==> src/rtl/reg_arb_pkg.sv <==
// Shared constants and state encoding for the round-robin shared-register writer.
package reg_arb_pkg;

    localparam int NREQ_DEF  = 4;
    localparam int WIDTH_DEF = 4;

    typedef enum logic {
        IDLE = 1'b0,
        HOLD = 1'b1
    } arb_state_e;

endpackage

==> src/rtl/rr_pick.sv <==
// Combinational round-robin picker: first asserted req at or after ptr, wrapping.
module rr_pick
    import reg_arb_pkg::*;
#(
    parameter int NREQ = NREQ_DEF,
    parameter int IW   = $clog2(NREQ)
) (
    input  logic [NREQ-1:0] req,
    input  logic [IW-1:0]   ptr,
    output logic            any,
    output logic [IW-1:0]   idx
);

    always_comb begin
        int c;
        c   = 0;
        any = |req;
        idx = '0;
        // Walk from farthest to nearest so the candidate closest to ptr wins.
        for (int k = NREQ - 1; k >= 0; k--) begin
            c = int'(ptr) + k;
            if (c >= NREQ) c = c - NREQ;
            if (req[IW'(c)]) idx = IW'(c);
        end
    end

endmodule

==> src/rtl/reg_write_arb.sv <==
// Shared register with round-robin write arbitration: one write, then one HOLD cycle.
module reg_write_arb
    import reg_arb_pkg::*;
#(
    parameter int NREQ  = NREQ_DEF,
    parameter int WIDTH = WIDTH_DEF,
    parameter int IW    = $clog2(NREQ)
) (
    input  logic                  clk,
    input  logic                  reset,
    input  logic [NREQ-1:0]       req,
    input  logic [NREQ*WIDTH-1:0] wdata,
    output logic [NREQ-1:0]       gnt,
    output logic [WIDTH-1:0]      q,
    output logic                  q_valid,
    output logic [IW-1:0]         src,
    output logic [7:0]            wr_count
);

    // Handshake: req[i] is a request level; gnt[i] is a one-cycle pulse that
    // means wdata slice i was written on the edge that raised it. The requester
    // drops req the cycle after gnt; a req still high at the next IDLE edge is
    // a new request, and req seen only during HOLD is ignored.

    arb_state_e             state, state_d;
    logic [IW-1:0]          ptr, ptr_d;
    logic [WIDTH-1:0]       q_d;
    logic [IW-1:0]          src_d;
    logic [NREQ-1:0]        gnt_d;
    logic                   q_valid_d;
    logic [7:0]             wr_count_d;
    logic                   pick_any;
    logic [IW-1:0]          pick_idx;

    rr_pick #(
        .NREQ (NREQ),
        .IW   (IW)
    ) u_pick (
        .req  (req),
        .ptr  (ptr),
        .any  (pick_any),
        .idx  (pick_idx)
    );

    always_comb begin
        state_d    = state;
        ptr_d      = ptr;
        q_d        = q;
        src_d      = src;
        gnt_d      = '0;
        q_valid_d  = q_valid;
        wr_count_d = wr_count;
        case (state)
            IDLE: begin
                if (pick_any) begin
                    q_d             = wdata[int'(pick_idx)*WIDTH +: WIDTH];
                    src_d           = pick_idx;
                    gnt_d[pick_idx] = 1'b1;
                    q_valid_d       = 1'b1;
                    wr_count_d      = wr_count + 8'd1;
                    ptr_d           = (pick_idx == IW'(NREQ - 1)) ? '0 : pick_idx + IW'(1);
                    state_d         = HOLD;
                end
            end
            HOLD: begin
                state_d = IDLE;
            end
            default: begin
                state_d = IDLE;
            end
        endcase
    end

    always_ff @(posedge clk) begin
        if (reset) begin
            state    <= IDLE;
            ptr      <= '0;
            q        <= '0;
            src      <= '0;
            gnt      <= '0;
            q_valid  <= 1'b0;
            wr_count <= 8'd0;
        end else begin
            state    <= state_d;
            ptr      <= ptr_d;
            q        <= q_d;
            src      <= src_d;
            gnt      <= gnt_d;
            q_valid  <= q_valid_d;
            wr_count <= wr_count_d;
        end
    end

endmodule

==> config.mk <==
export PLATFORM = asap7
export DESIGN_NAME = reg_write_arb
export DESIGN_NICKNAME = d
export VERILOG_FILES = /design/src/rtl/reg_arb_pkg.sv /design/src/rtl/rr_pick.sv /design/src/rtl/reg_write_arb.sv
export SDC_FILE = /design/constraint.sdc
export NUM_CORES = 1
export LEC_CHECK = 0
export BUFFER_PORTS_ARGS = -buffer_cell BUFx4_ASAP7_75t_R
export CAP_MARGIN = 20
export CORE_ASPECT_RATIO = 0.9
export CORE_MARGIN = 1.2
export CORE_UTILIZATION = 40
export CORNER = TC
export DETAILED_ROUTE_END_ITERATION = 7
export PLACE_DENSITY_LB_ADDON = 0.08
export SLEW_MARGIN = 25
export SYNTH_ARGS = -nofsm -noshare
export SYNTH_HDL_FRONTEND = slang
export SYNTH_SLANG_ARGS = --single-unit
==> constraint.sdc <==
# times in ps, capacitances in fF
create_clock -name clk -period 440 [get_ports clk]
set_clock_uncertainty 5 [all_clocks]
set_input_delay 88 -clock clk [delete_from_list [all_inputs] [get_ports clk]]
set_output_delay 88 -clock clk [all_outputs]
set_load 1 [all_outputs]
==> asap7_excerpts/config.mk <==
# From asap7/config.mk (excerpt)
# The design's config.mk overrides what is set with ?=.
export DONT_USE_CELLS          = *x1p*_ASAP7* *xp*_ASAP7*
export DONT_USE_CELLS          += SDF* ICG*
export MIN_ROUTING_LAYER       ?= M2
export MIN_CLK_ROUTING_LAYER   ?= M4
export MAX_ROUTING_LAYER       ?= M7
==> asap7_excerpts/tech.lef <==
# From asap7/lef/asap7_tech_1x_201209.lef (excerpt)
LAYER M1
  TYPE ROUTING ;
  DIRECTION VERTICAL ;
  PITCH 0.036 ;
  WIDTH 0.018 ;
END M1
LAYER M2
  TYPE ROUTING ;
  DIRECTION HORIZONTAL ;
  WIDTH 0.018 ;
  PITCH 0.045 0.036 ;
END M2
LAYER M3
  TYPE ROUTING ;
  DIRECTION VERTICAL ;
  PITCH 0.036 ;
  WIDTH 0.018 ;
END M3
LAYER M4
  TYPE ROUTING ;
  DIRECTION HORIZONTAL ;
  PITCH 0.048 ;
  WIDTH 0.024 ;
END M4
LAYER M5
  TYPE ROUTING ;
  DIRECTION VERTICAL ;
  PITCH 0.048 ;
  WIDTH 0.024 ;
END M5
LAYER M6
  TYPE ROUTING ;
  DIRECTION HORIZONTAL ;
  PITCH 0.064 ;
  WIDTH 0.032 ;
END M6
LAYER M7
  TYPE ROUTING ;
  DIRECTION VERTICAL ;
  PITCH 0.064 ;
  WIDTH 0.032 ;
  TYPE ROUTING ;
  DIRECTION VERTICAL ;
END M7
# From asap7/lef/asap7sc7p5t_28_R_1x_220121a.lef (excerpt)
SITE asap7sc7p5t
  CLASS CORE ;
  SIZE 0.054 BY 0.270 ;
END asap7sc7p5t
==> asap7_excerpts/setRC.tcl <==
# From asap7/setRC.tcl (excerpt)
# Resistance in kohm and capacitance in fF, per um of wire. Final timing uses extracted values instead.
set_layer_rc -layer M2 -resistance 4.62311E-02 -capacitance 1.84542E-01
set_layer_rc -layer M3 -resistance 3.63251E-02 -capacitance 1.53955E-01
set_layer_rc -layer M4 -resistance 2.03083E-02 -capacitance 1.89434E-01
set_layer_rc -layer M5 -resistance 1.93005E-02 -capacitance 1.71593E-01
set_layer_rc -layer M6 -resistance 1.18619E-02 -capacitance 1.76146E-01
set_layer_rc -layer M7 -resistance 1.25311E-02 -capacitance 1.47030E-01
set_wire_rc -signal -resistance 3.23151E-02 -capacitance 1.73323E-01
set_wire_rc -clock -resistance 5.13971E-02 -capacitance 1.44549E-01
==> asap7_excerpts/cells.lib <==
/* Excerpt of the cell library that the flow read, with its values unchanged. It holds, for a
   selection of cell families, the type with the most total area after synthesis of run 1. It also
   covers part of the worst setup path after synthesis of run 1. Some of that path's arcs have their
   delay table, with only the index points near the path's slews and loads. Of an arc's conditions,
   only those that set its delay on the path are kept. All files have the units and conditions of
   the first. Everything else is left out. */
/* asap7/lib/NLDM/asap7sc7p5t_AO_RVT_TT_nldm_211120.lib.gz */
library (asap7sc7p5t_AO_RVT_TT_nldm_211120) {
  delay_model : table_lookup;
  capacitive_load_unit (1,ff);
  leakage_power_unit : "1pW";
  time_unit : "1ps";
  voltage_unit : "1V";
  input_threshold_pct_fall : 50;
  input_threshold_pct_rise : 50;
  nom_temperature : 25;
  nom_voltage : 0.7;
  output_threshold_pct_fall : 50;
  output_threshold_pct_rise : 50;
  slew_lower_threshold_pct_fall : 10;
  slew_lower_threshold_pct_rise : 10;
  slew_upper_threshold_pct_fall : 90;
  slew_upper_threshold_pct_rise : 90;
  operating_conditions (PVT_0P7V_25C) {
    process : 1;
    temperature : 25;
    voltage : 0.7;
  }
  lu_table_template (delay_template_7x7_x1) {
    variable_1 : input_net_transition;
    variable_2 : total_output_net_capacitance;
  }
  cell (AO221x1_ASAP7_75t_R) {
    area : 0.1458;
    leakage_power () {
      value : 116.07;
    }
    pin (Y) {
      direction : output;
      function : "(A1 * A2) + (B1 * B2) + (C)";
      timing () {
        related_pin : "C";
        timing_sense : positive_unate;
        timing_type : combinational;
        when : "(A1 * !A2 * B1 * !B2)";
        cell_fall (delay_template_7x7_x1) {
          index_1 ("10, 20, 40");
          index_2 ("0.72, 1.44");
          values ( \
            "30.5744, 34.1732", \
            "33.0316, 36.6469", \
            "37.7708, 41.3825" \
          );
        }
      }
    }
    pin (A1) {
      direction : input;
      capacitance : 0.47191;
      rise_capacitance : 0.464921;
      fall_capacitance : 0.47191;
    }
    pin (A2) {
      direction : input;
      capacitance : 0.437606;
      rise_capacitance : 0.435392;
      fall_capacitance : 0.437606;
    }
    pin (B1) {
      direction : input;
      capacitance : 0.517836;
      rise_capacitance : 0.517645;
      fall_capacitance : 0.517836;
    }
    pin (B2) {
      direction : input;
      capacitance : 0.484954;
      rise_capacitance : 0.484954;
      fall_capacitance : 0.479405;
    }
    pin (C) {
      direction : input;
      capacitance : 0.481658;
      rise_capacitance : 0.475252;
      fall_capacitance : 0.481658;
    }
  }
  cell (AO32x1_ASAP7_75t_R) {
    area : 0.11664;
    pin (Y) {
      direction : output;
      function : "(A1 * A2 * A3) + (B1 * B2)";
      timing () {
        related_pin : "B2";
        timing_sense : positive_unate;
        timing_type : combinational;
        when : "(A1 * A2 * !A3 * B1)";
        cell_fall (delay_template_7x7_x1) {
          index_1 ("10, 20");
          index_2 ("0.72, 1.44, 2.88");
          values ( \
            "30.1156, 33.5554, 39.3002", \
            "33.2229, 36.674, 42.4203" \
          );
        }
      }
    }
    pin (A1) {
      direction : input;
      capacitance : 0.502399;
      rise_capacitance : 0.498511;
      fall_capacitance : 0.502399;
    }
    pin (A2) {
      direction : input;
      capacitance : 0.416872;
      rise_capacitance : 0.416872;
      fall_capacitance : 0.413182;
    }
    pin (A3) {
      direction : input;
      capacitance : 0.465327;
      rise_capacitance : 0.465327;
      fall_capacitance : 0.461051;
    }
    pin (B1) {
      direction : input;
      capacitance : 0.443051;
      rise_capacitance : 0.443051;
      fall_capacitance : 0.443037;
    }
    pin (B2) {
      direction : input;
      capacitance : 0.401133;
      rise_capacitance : 0.401133;
      fall_capacitance : 0.395474;
    }
  }
}
/* asap7/lib/NLDM/asap7sc7p5t_INVBUF_RVT_TT_nldm_220122.lib.gz */
library (asap7sc7p5t_INVBUF_RVT_TT_nldm_211120) {
  lu_table_template (delay_template_7x7_x1) {
    variable_1 : input_net_transition;
    variable_2 : total_output_net_capacitance;
  }
  cell (BUFx6f_ASAP7_75t_R) {
    area : 0.1458;
    pin (Y) {
      direction : output;
      function : "A";
      timing () {
        related_pin : "A";
        timing_sense : positive_unate;
        timing_type : combinational;
        cell_fall (delay_template_7x7_x1) {
          index_1 ("5, 10");
          index_2 ("2.88, 5.76");
          values ( \
            "15.8558, 18.1043", \
            "17.6858, 19.9362" \
          );
        }
      }
    }
    pin (A) {
      direction : input;
      capacitance : 1.20287;
      rise_capacitance : 1.20169;
      fall_capacitance : 1.20287;
    }
  }
  cell (INVx1_ASAP7_75t_R) {
    area : 0.04374;
    leakage_power () {
      value : 51.1588;
    }
    pin (Y) {
      direction : output;
      function : "!A";
    }
    pin (A) {
      direction : input;
      capacitance : 0.619928;
      rise_capacitance : 0.619928;
      fall_capacitance : 0.619647;
    }
  }
}
/* asap7/lib/NLDM/asap7sc7p5t_OA_RVT_TT_nldm_211120.lib.gz */
library (asap7sc7p5t_OA_RVT_TT_nldm_211120) {
  lu_table_template (delay_template_7x7_x1) {
    variable_1 : input_net_transition;
    variable_2 : total_output_net_capacitance;
  }
  cell (OA211x2_ASAP7_75t_R) {
    area : 0.11664;
    pin (Y) {
      direction : output;
      function : "(A1 * B * C) + (A2 * B * C)";
      timing () {
        related_pin : "B";
        timing_sense : positive_unate;
        timing_type : combinational;
        when : "(A1 * A2 * C)";
        cell_fall (delay_template_7x7_x1) {
          index_1 ("10, 20, 40");
          index_2 ("2.88, 5.76, 11.52");
          values ( \
            "40.8781, 47.2683, 57.9714", \
            "44.159, 50.5925, 61.3056", \
            "51.6978, 58.1822, 68.9126" \
          );
        }
      }
    }
    pin (A1) {
      direction : input;
      capacitance : 0.488092;
      rise_capacitance : 0.483123;
      fall_capacitance : 0.488092;
    }
    pin (A2) {
      direction : input;
      capacitance : 0.516908;
      rise_capacitance : 0.516651;
      fall_capacitance : 0.516908;
    }
    pin (B) {
      direction : input;
      capacitance : 0.393812;
      rise_capacitance : 0.393812;
      fall_capacitance : 0.387549;
    }
    pin (C) {
      direction : input;
      capacitance : 0.404454;
      rise_capacitance : 0.404454;
      fall_capacitance : 0.395856;
    }
  }
}
/* asap7/lib/NLDM/asap7sc7p5t_SEQ_RVT_TT_nldm_220123.lib */
library (asap7sc7p5t_SEQ_RVT_TT_nldm_220123) {
  cell (DFFHQNx1_ASAP7_75t_R) {
    area : 0.2916;
    leakage_power () {
      value : 229.737;
    }
    pin (QN) {
      direction : output;
      function : "IQN";
    }
    pin (CLK) {
      direction : input;
      capacitance : 0.474736;
      rise_capacitance : 0.474467;
      fall_capacitance : 0.474736;
    }
    pin (D) {
      direction : input;
      capacitance : 0.558822;
      rise_capacitance : 0.558822;
      fall_capacitance : 0.555706;
    }
    ff (IQN,IQNN) {
      clocked_on : "CLK";
      next_state : "!D";
    }
  }
}
/* asap7/lib/NLDM/asap7sc7p5t_SIMPLE_RVT_TT_nldm_211120.lib.gz */
library (asap7sc7p5t_SIMPLE_RVT_TT_nldm_211120) {
  lu_table_template (delay_template_7x7_x1) {
    variable_1 : input_net_transition;
    variable_2 : total_output_net_capacitance;
  }
  cell (AND3x2_ASAP7_75t_R) {
    area : 0.10206;
    pin (Y) {
      direction : output;
      function : "(A * B * C)";
      timing () {
        related_pin : "C";
        timing_sense : positive_unate;
        timing_type : combinational;
        cell_fall (delay_template_7x7_x1) {
          index_1 ("20, 40, 80");
          index_2 ("1.44, 2.88");
          values ( \
            "23.2296, 26.1804", \
            "29.616, 32.6338", \
            "38.3855, 41.6545" \
          );
        }
      }
    }
    pin (A) {
      direction : input;
      capacitance : 0.590458;
      rise_capacitance : 0.589166;
      fall_capacitance : 0.590458;
    }
    pin (B) {
      direction : input;
      capacitance : 0.550805;
      rise_capacitance : 0.550805;
      fall_capacitance : 0.539369;
    }
    pin (C) {
      direction : input;
      capacitance : 0.584114;
      rise_capacitance : 0.584114;
      fall_capacitance : 0.571866;
    }
  }
  cell (OR4x2_ASAP7_75t_R) {
    area : 0.11664;
    pin (Y) {
      direction : output;
      function : "(A) + (B) + (C) + (D)";
      timing () {
        related_pin : "D";
        timing_sense : positive_unate;
        timing_type : combinational;
        cell_fall (delay_template_7x7_x1) {
          index_1 ("10, 20");
          index_2 ("2.88, 5.76");
          values ( \
            "51.2015, 58.6112", \
            "53.0483, 60.4721" \
          );
        }
      }
    }
    pin (A) {
      direction : input;
      capacitance : 0.594252;
      rise_capacitance : 0.594252;
      fall_capacitance : 0.593237;
    }
    pin (B) {
      direction : input;
      capacitance : 0.551577;
      rise_capacitance : 0.539858;
      fall_capacitance : 0.551577;
    }
    pin (C) {
      direction : input;
      capacitance : 0.548324;
      rise_capacitance : 0.536945;
      fall_capacitance : 0.548324;
    }
    pin (D) {
      direction : input;
      capacitance : 0.565738;
      rise_capacitance : 0.553435;
      fall_capacitance : 0.565738;
    }
  }
}
== Cells and area after synthesis of run 1, for the excerpt's cell types ==
{| class="wikitable"
|+ Instances and area
! library cell !! count !! total area (um2)
|-
| DFFHQNx1 || 22 || 6.415
|-
| AO221x1 || 8 || 1.166
|-
| INVx1 || 25 || 1.094
|-
| OA211x2 || 8 || 0.933
|-
| AO32x1 || 4 || 0.467
|-
| BUFx6f || 2 || 0.292
|-
| OR4x2 || 1 || 0.117
|-
| AND3x2 || 1 || 0.102
|-
| other types (19) || 61 || 6.284
|-
| all cells || 132 || 16.869
|}

== Slew, load and delay along the worst setup path after synthesis of run 1 ==
No wires, ideal clock.

* Path kind: in2reg
* Input arrival: 88.0 ps

{| class="wikitable"
|+ Arc by arc
! library cell !! pins !! transitions !! slew at the input (ps) !! fanout !! load capacitance (fF) !! cell delay (ps)
|-
| BUFx6f || A->Y || fall->fall || 0.0 || 8 || 5.05 || 15.7
|-
| OR4x2 || D->Y || fall->fall || 10.4 || 6 || 3.68 || 53.3
|-
| AND3x2 || C->Y || fall->fall || 25.4 || 3 || 2.12 || 26.4
|-
| OA211x2 || B->Y || fall->fall || 11.9 || 6 || 2.98 || 41.7
|-
| AO221x1 || C->Y || fall->fall || 20.9 || 1 || 0.40 || 31.6
|-
| AO32x1 || B2->Y || fall->fall || 10.5 || 1 || 0.56 || 29.5
|}

* Arrival time: 286.2 ps
* Data required time: 428.6 ps
* Slack: 142.4 ps

==> metrics, run 1 <==
routed wire length per instance=~1.7 microns; Crit Path Class=input pin to flop; worst skew pair latency=47 ps; number of diodes=0; CP endpoint kind=flop; Setup Viol. Count Final=0; H-tree depth=1; clock buffer depth=2; synthesized instance count=132; Placed Cells=211; CP Max Fanout=12; buffers plus inverters on the worst setup path=1; f_max=3.51 GHz; Cell Pwr Density=6640 nW/um^2; FILL cells=235; GPL Wtd Cong=0.506; Critical Path RT=481 ps; Routed Antenna Nets=0; largest cells by area after synthesis=DFFHQNx1, AO221x1, INVx1; DR pass1 iterations=3; WL final=approximately 360 microns; CTS Hold Buffers Added=0; All-Layer GR Usage=5.80%; Post-Syn Nets=around 150; Fin Setup TNS=0 ps; hold violation count in the final report=0; largest net degree at the start of global routing=15; Largest delay share family, worst path=compound AO/OA/AOI/OAI gates; Period minus WS final=285 ps; Resize count post-CTS=0; Yosys warnings=1; IO Count=between 40 and 50; Clock Sinks=22; Layout area overhead=29.7%; Synth top area share=between 30% and 40%; worst min path class=input pin to flop; Slew headroom=73.1%; clk slew on worst S/H paths=36 ps; CP Data Arrival Time=around 330 ps; crit path cell chain=BUFx4, OR4x2, AND3x2, OA211x2, AO221x1, AO32x1; vias per std cell=6.14; crit path launch type=input pin; via count=approximately 1.3k; Port-buffer cells=40; worst-margin pin slew=86.2 ps; Root Driver=BUFx2; Unique masters post-synth=27; Worst VDD drop=about 2 mV; MaxCap Viol Count=0; initial core utilization=42.1%; CTS tree=built; Inserted Clock Buffers=3; post-synth top area cell=DFFHQNx1; Worst path max stage delay=57 ps; Syn Area/Cell=0.128 sq um; status=finished clean; Post-CTS Setup Bufs=0; Die Y=around 8.6 microns; RSZ-0062 raised after global routing=no; synthesized cell area=16.9 sq um; DRC errors left=0; slowest stage cell, crit path=OR4x2; Initial DRC Count=25; Core Util, Final=between 50% and 60%; total die area=about 79 sq um; die width=9.25 microns; sequential share of the synthesized area=38.0%; Lkg Pwr=19.5 nW; Synth Register Bits=22; Max Transition Viols Final=0; gr ovfl total=0; Layout Nets=194; post-DP HPWL=287 microns; Layout Cells excl Fill=around 210; # rows=22; core area=roughly 40 sq um; first-pass GRT wire length=592 microns; vias in the first global route=1,302; share of cells above drive strength 1=46.5%; period utilization=64.7%
cell usage after synthesis:
master and instances:
NAND2x1 5, OA211x2 8, AO32x1 4, OR2x2 1, AND3x1 6, XNOR2x2 4
AO221x2 2, AND3x2 1, OR4x1 1, OR3x1 2, NOR2x1 3, OA21x2 9
BUFx4f 1, AND5x1 1, OR4x2 1, AOI21x1 2, BUFx3 1, AND2x2 9
BUFx2 1, BUFx6f 2, INVx1 25, DFFHQNx1 22, AOI211x1 1, OAI21x1 4
AO22x2 1, AO221x1 8, AO21x1 7
stage by stage:
| stage | hold WS (ps) | power, mW | setup slack (ps) | area (sq um) |
|---|---|---|---|---|
| after floorplan | 64.2 | 0.108 | 142 | 16.9 |
| after global placement | 62.1 | 0.124 | 108 | 21.7 |
| after detailed placement | 63.1 | 0.124 | 104 | 21.7 |
| after CTS | 49.8 | 0.146 | 156 | 21.9 |
| after global routing | 47.5 | 0.151 | 150 | 21.9 |
| final | 50.3 | 0.145 | 155 | 21.9 |
report_power, final:
group          switching [mW]  internal (mW)  leakage, nW  total (mW)
clock                  0.0171        0.00716        0.205      0.0242
sequential            0.00409         0.0679         4.93      0.0720
combinational          0.0211         0.0281         14.3      0.0492
state kept, by name, indices dropped and copies added (netlist names):
register / cells
wr_count: 8
gnt: 4
q: 4
ptr: 2
src: 2
q_valid: 1
state: 1
kinds of logic (layout without fill, tap and decap cells):
logic type / Yosys count / after routing / share of synthesized area, %
AO/OA/AOI/OAI: 46 / 46 / 32.2
XOR/XNOR: 4 / 4 / 3.80
buffers and inverters: 30 / 68 / 9.85
flip-flops: 22 / 22 / 38.0
AND/OR/NAND/NOR: 30 / 30 / 16.1
final cells by class:
type | count | area (sq um) | area share (%)
sequential | 22 | 6.42 | 29.3
clock buffer | 3 | 0.219 | 0.999
timing repair buffer | 40 | 4.08 | 18.7
multi-input combinational | 80 | 8.79 | 40.2
tap | 44 | 1.28 | 5.86
inverter | 25 | 1.09 | 5.00
routing by layer:
layer  vias to the layer above  global-route usage [%]  routed length (microns)
M4                          28                    2.84                       29
M7                           -                       0                        0
M3                          73                    10.2                      159
M1                         542                       -                        -
M6                           0                       0                        0
M2                         671                    12.9                      147
M5                           0                    2.50                       18
final timing paths:
| path | from | end | slack (ps) | cells after the start |
|---|---|---|---|---|
| max | req[1] | q[2] | 155 | 6 |
| min | reset | wr_count[5] | 50 | 2 |
| max reg2reg | ptr[1] | ptr[1] | 184 | 5 |
| min reg2reg | q[2] | q[2] | 61 | 2 |
worst register-to-register path: stages, from the launching register on:
cell and delay (ps):
DFFHQNx1 81, OAI21x1 18, AO221x1 47, OAI21x1 30, XNOR2x2 46, OA211x2 31
layout by cell type (no fill, tap or decap), types with 2 or more instances in the layout:
| cell type | n |
|---|---|
| OA21x2 | 9 |
| AND2x2 | 9 |
| AO21x1 | 7 |
| BUFx4 | 40 |
| OA211x2 | 8 |
| AO221x2 | 2 |
| DFFHQNx1 | 22 |
| AO32x1 | 4 |
| OR3x1 | 2 |
| OAI21x1 | 4 |
| NAND2x1 | 5 |
| AO221x1 | 8 |
| XNOR2x2 | 4 |
| AOI21x1 | 2 |
| BUFx2 | 3 |
| INVx1 | 25 |
| AND3x1 | 6 |
| NOR2x1 | 3 |
(Power assumes the default switching activity.)
==> inputs of run 2 (changes only) <==
ABC_AREA = 1   (was not set)
clock period = 290 ps   (was 440 ps; I/O delays follow)
==> run 2 against run 1 <==
Effect of this change: the flow now finishes with violations (setup timing); area after synthesis increased by 27%; critical endpoint is now q[0]; sequential share of layout area down 7.9 points; critical path type is now flop to flop; critical path depth up 4; highest routed layer unchanged; final area increased by 37%.
==> metrics, run 2 <==
status=finished, violations left (was finished clean); failing checks=setup timing; Most used DFF post-synth=DFFHQNx1 (unchanged); Post-Syn Nets=210 (was 154); Hold Crit Start=reset (unchanged); CP Data Arrival Time=344 ps (was 326 ps); Period minus WS final=approximately 310 ps; number of flip-flops in the largest register=8 (unchanged); FILL cells=305 (was 235); Fin Setup TNS=-177 ps (was 0 ps); vias per std cell=5.45 (was 6.14); clock buffer depth=2 (unchanged); IO Count=41 (unchanged); Setup Viol. Count Final=11 (was 0); Worst path max stage delay=78 ps (was 57 ps); dpl cell area=28.2 sq um (was 21.7 sq um); die width=10.1 microns (was 9.25 microns); crit path cell chain=BUFx6f, XOR2x1, OAI21x1, NAND2x1, OAI21x1, BUFx6f, NAND2x2, AND3x1, OAI21x1, OAI21x1 (was BUFx4, OR4x2, AND3x2, OA211x2, AO221x1, AO32x1); setup slack, reg-to-reg=-25 ps (was 184 ps); first-pass GRT wire length=703 microns (was 592 microns); total die area=94.2 sq um (was 79.1 sq um); Core Util, Final=58.3% (was 54.6%); slowest stage cell, crit path=DFFHQNx1 (was OR4x2); Critical Path RT=319 ps (was 481 ps); Cell Pwr Density=20,300 nW/um^2 (was 6640 nW/um^2); sequential share of the synthesized area=30.1% (was 38.0%); post-DP HPWL=343 microns (was 287 microns); worst min path class=input pin to flop (unchanged); Critical R2R Capture=q[0] (was ptr[1]); most numerous cell in the Yosys netlist=INVx1 (unchanged); top cells by count, synth=INVx1, DFFHQNx1, NAND2x1, OAI21x1, AND3x1 (was INVx1, DFFHQNx1, AND2x2, OA21x2); Layout Nets=277 (was 194); largest registers=wr_count: 8 flops, gnt: 4 flops, q: 4 flops (unchanged); largest cells by area after synthesis=DFFHQNx1, OAI21x1, NAND2x1 (was DFFHQNx1, AO221x1, INVx1); H-tree depth=1 (unchanged); clk slew on worst S/H paths=40 ps (was 36 ps); Largest Register=wr_count (unchanged); CP Max Fanout=8 (was 12); initial core utilization=41.5% (was 42.1%); gr ovfl total=0 (unchanged); Yosys warnings=1 (unchanged); buffers plus inverters on the worst setup path=2 (was 1); Hold Path End=ptr[1] (was wr_count[5]); WHS=15.5 ps (was 50.3 ps); Die Y=9.33 microns (was 8.56 microns); Multi-input gate area=12.7 sq um (was 8.79 sq um); RSZ-0062 raised after global routing=yes (was no); Lkg Pwr=27.8 nW (was 19.5 nW); Slew headroom=78.7% (was 73.1%); CP startpoint=ptr[0] (was req[1]); Clock Sinks=22 (unchanged); Routed Antenna Nets=0 (unchanged); All-Layer GR Usage=5.66% (was 5.80%); Worst VDD drop=5.08 mV (was 1.96 mV); CTS Hold Buffers Added=0 (unchanged); post-route cell area=30.0 sq um (was 21.9 sq um); DR pass1 iterations=4 (was 3); routed wire length per instance=1.37 microns (was 1.66 microns); vias in the first global route=1,703 (was 1,302); f_max=3.18 GHz; Reg area=6.42 sq um (unchanged); Unique masters post-synth=28 (was 27); post-synth top area cell=DFFHQNx1 (unchanged); FF-to-FF Start=ptr[0] (was ptr[1]); Max Transition Viols Final=0 (unchanged); R2R cell count=10 (was 5); Hold Path Depth=2 (unchanged); worst-margin pin slew=68.1 ps (was 86.2 ps); CP dominant cell by count=OAI21x1; # rows=25 (was 22); Root Driver=BUFx2 (unchanged); WL final=417 microns (was 355 microns); GPL Wtd Cong=0.553 (was 0.506); Inserted Clock Buffers=3 (unchanged); Initial DRC Count=53 (was 25); largest net degree at the start of global routing=14 (was 15); dpl ws=-29.7 ps (was 104 ps); Layout Cells excl Fill=304 (was 214); post-route setup slack=-24.9 ps (was 155 ps); Synth async-reset ratio=0% (unchanged); Port-buffer cells=40 (unchanged); Crit Path Class=flop to flop (was input pin to flop); CP endpoint kind=flop (unchanged); via count=1,658 (was 1,314); crit path launch type=flop (was input pin); core area=51.4 sq um (was 40.1 sq um); Placed Cells=293 (was 211); period utilization=109%; Largest delay share family, worst path=flip-flops (was compound AO/OA/AOI/OAI gates); synthesized cell area=21.3 sq um (was 16.9 sq um); worst skew pair latency=49 ps (was 47 ps); CTS tree=built (unchanged); DRC errors left=0 (unchanged); Synth Register Bits=22 (unchanged); Synth top area share=30.1% (was 38.0%); hold violation count in the final report=0 (unchanged); total power=0.608 mW (was 0.145 mW); share of cells above drive strength 1=40.9% (was 46.5%); MaxCap Viol Count=0 (unchanged); Layout area overhead=40.4% (was 29.7%); Syn Area/Cell=0.114 sq um (was 0.128 sq um); most frequent cells in the layout=INVx1, BUFx4, DFFHQNx1 (was BUFx4, INVx1, DFFHQNx1); number of diodes=0 (unchanged); synthesized instance count=188 (was 132)
## run 2: changes by cell type after synthesis, moves of 3 or more
cell      before  now
NOR2x1         3   11
OA21x2         9    4
AOI21x1        2   12
NAND2x1        5   21
NAND2x2        0    3
AO32x1         4    0
XNOR2x2        4    0
AOI211x1       1    4
OA211x2        8    0
INVx1         25   41
AO221x1        8    0
AND3x1         6   14
OAI21x1        4   19
## run 2: logic make-up after synthesis
| logic type | count (synthesis) | share of synthesized area (%) |
|---|---|---|
| compound gates | 46 | 25.3 |
| xor+xnor | 4 | 3.14 |
| buf+inv | 51 | 13.3 |
| flops | 22 | 30.1 |
| simple gates | 65 | 28.2 |
## run 2: area by class of cell
class                   instances  share of cell area (%)
multi-input cells             116                    42.4
repair buffers                 68                    23.7
clock inverters                 1                   0.243
flip-flops and latches         22                    21.4
inverters                      44                    6.66
clock buffers                   3                   0.730
well taps                      50                    4.86
## run 2: layer usage
| layer | wire [microns] | track usage [%] |
|---|---|---|
| M5 | 29 | 2.41 |
| M4 | 30 | 2.40 |
| M2 | 156 | 11.6 |
| M7 | 0 | 0 |
| M6 | 0 | 0 |
| M3 | 201 | 11.1 |
## run 2: power by group
group | total (mW) | internal, mW | switching [mW]
Combinational | 0.430 | 0.209 | 0.221
Clock | 0.0409 | 0.0122 | 0.0286
Sequential | 0.137 | 0.128 | 0.00906
Total | 0.608 | 0.349 | 0.259
## run 2: worst register-to-register path, stage delays in order, from the launching register on
cell,delay (ps)
DFFHQNx1,78
BUFx6f,31
XOR2x1,28
OAI21x1,18
NAND2x1,19
OAI21x1,19
BUFx6f,23
NAND2x2,22
AND3x1,34
OAI21x1,11
OAI21x1,12
## run 2: worst max path at each step
| stage | slack, ps | cells after the start | endpoint |
|---|---|---|---|
| 2_1_floorplan | -7 | 10 | q[0] |
| 3_3_place_gp | -25 | 12 | q[1] |
| 3_5_place_dp | -30 | 12 | q[1] |
| 4_1_cts | -25 | 10 | q[1] |
| 5_1_grt | -37 | 12 | q[2] |
| 6_report | -25 | 10 | q[0] |
## run 2: what timing repair did
item,in CTS,in global routing
pin swaps,15,9
gates cloned,1,0
gates resized for setup,10,3
endpoints found under the setup margin,11,12
setup buffers,5,1
==> inputs of run 3 (changes only) <==
clock period = 299 ps   (was 290 ps; I/O delays follow)
==> run 3 against run 2 <==
Effect of this change: the run still ends with setup timing unresolved; critical path depth did not move; core utilization fell by 1.6 points; via count fell by 1.0%; worst hold slack improved by 1.4 ps; final cell count fell by 2.0%; sequential power fell by 3%; global-route usage rose by 0.39 points.
==> metrics, run 3 (synthesis results as in run 2) <==
Core Util, Final=56.7% (was 58.3%); worst min path class=input pin to flop (unchanged); number of flip-flops in the largest register=8 (unchanged); IO Count=41 (unchanged); DR pass1 iterations=4 (unchanged); GPL Wtd Cong=0.588 (was 0.553); DRC errors left=0 (unchanged); wire length on M3=210 microns (was 201 microns); post-DP HPWL=353 microns (was 343 microns); setup slack, reg-to-reg=-19 ps (was -25 ps); first-pass GRT wire length=747 microns (was 703 microns); Slew headroom=79.3% (was 78.7%); DRT M2 WL=163 microns (was 156 microns); clock buffer depth=2 (unchanged); CP endpoint kind=flop (unchanged); CTS Hold Buffers Added=0 (unchanged); share of cells above drive strength 1=39.1% (was 40.9%); Placed Cells=289 (was 293); Initial DRC Count=14 (was 53); status=finished, violations left (unchanged); Root Driver=BUFx2 (unchanged); RSZ-0062 raised after global routing=yes (unchanged); largest registers=wr_count: 8 flops, gnt: 4 flops, q: 4 flops (unchanged); dpl cell area=27.8 sq um (was 28.2 sq um); Routed Antenna Nets=0 (unchanged); CP Data Arrival Time=348 ps (was 344 ps); Multi-input gate area=12.6 sq um (was 12.7 sq um); Layout Cells excl Fill=298 (was 304); Port-buffer cells=40 (unchanged); Clock Sinks=22 (unchanged); via count=1,641 (was 1,658); Worst VDD drop=4.52 mV (was 5.08 mV); number of diodes=0 (unchanged); Layout Nets=271 (was 277); Max Transition Viols Final=0 (unchanged); Inserted Clock Buffers=3 (unchanged); total die area=94.2 sq um (unchanged); CTS tree=built (unchanged); # rows=25 (unchanged); vias per std cell=5.51 (was 5.45); routed wire length per instance=1.46 microns (was 1.37 microns); Reg area=6.42 sq um (unchanged); f_max=3.14 GHz (was 3.18 GHz); die width=10.1 microns (unchanged); most frequent cells in the layout=INVx1, BUFx4, DFFHQNx1 (unchanged); most common cell after layout, fill and taps aside=INVx1; initial core utilization=41.5% (unchanged); DR WL M4=32 microns (was 30 microns); dpl ws=-23.8 ps (was -29.7 ps); hold violation count in the final report=0 (unchanged); total power=0.561 mW (was 0.608 mW); post-route cell area=29.1 sq um (was 30.0 sq um); Setup Viol. Count Final=11 (unchanged); MaxCap Viol Count=0 (unchanged); All-Layer GR Usage=6.04% (was 5.66%); Largest Register=wr_count (unchanged); vias in the first global route=1,761 (was 1,703); gr ovfl total=0 (unchanged); H-tree depth=1 (unchanged); crit path launch type=flop (unchanged); WL final=436 microns (was 417 microns); Lkg Pwr=26.4 nW (was 27.8 nW); FILL cells=301 (was 305); post-route setup slack=-19.0 ps (was -24.9 ps); worst skew pair latency=49 ps (about the same); Die Y=9.33 microns (unchanged); period utilization=106% (was 109%); Crit Path Class=flop to flop (unchanged); worst-margin pin slew=66.2 ps (was 68.1 ps); Cell Pwr Density=19,300 nW/um^2 (was 20,300 nW/um^2); core area=51.4 sq um (unchanged); largest net degree at the start of global routing=14 (unchanged); Critical Path RT=329 ps (was 319 ps); Layout area overhead=36.5% (was 40.4%); Period minus WS final=318 ps (was 315 ps); failing checks=setup timing (unchanged); clk slew on worst S/H paths=40 ps (about the same); CP Max Fanout=5 (was 8)
-- run 3: changes by cell type in the layout (fill, tap and decap cells not counted) --
cell | previous run | this run
AND2x2 | 9 | 10
AND2x4 | 2 | 1
BUFx2 | 3 | 4
BUFx3 | 18 | 15
BUFx6f | 10 | 6
INVx1 | 40 | 41
INVx2 | 3 | 2
-- run 3: worst max-delay path, stage by stage, from the launching register on --
cell      delay, ps
DFFHQNx1         77
BUFx2            39
AND2x2           26
OAI21x1          17
NAND2x1          13
OAI21x1          28
NAND2x2          19
BUFx6f           22
NAND2x2          16
AOI211x1         23
OAI21x1          18
-- run 3: area by class of cell --
cell class              instances  area share [%]
clock buffers                   3           0.751
inverters                      44            6.81
well taps                      50            5.01
multi-input cells             116            43.4
repair buffers                 62            21.8
flip-flops and latches         22            22.0
clock inverters                 1           0.250
-- run 3: path summary, 6_finish.rpt --
kind           from  endpoint  cells past startpoint
min           reset    ptr[1]                      2
max          ptr[0]      q[0]                     10
min reg2reg  src[1]    src[1]                      2
max reg2reg  ptr[0]      q[0]                     10
-- run 3: power breakdown --
part / internal, mW / total, mW / switching, mW
sequential: 0.124 / 0.133 / 0.00850
combinational: 0.179 / 0.388 / 0.209
clock: 0.0119 / 0.0403 / 0.0284
-- run 3: what timing repair did --
action / in CTS / in global routing
endpoints found under the hold margin: 0 / 0
pin swaps: 5 / 3
gates resized for setup: 9 / 0
cloned: 2 / 0
setup buffers: 3 / 0
endpoints found under the setup margin: 11 / 11
-- run 3: stage by stage --
stage	TNS, ps	hold WS, ps
3_3_place_gp	-108	60.8
6_report	-95.6	17.0
4_1_cts	-86.4	16.5
2_1_floorplan	0	49.5
3_5_place_dp	-170	61.1
5_1_grt	-223	15.1
-- run 3: routing by layer --
metal / vias to the layer above / share of wire (%) / track usage [%]
M7: - / 0 / 0
M6: 0 / 0 / 0
M5: 0 / 6.9 / 2.59
M4: 31 / 7.3 / 2.49
M3: 88 / 48 / 12.0
M2: 821 / 37 / 12.3
M1: 701 / - / -
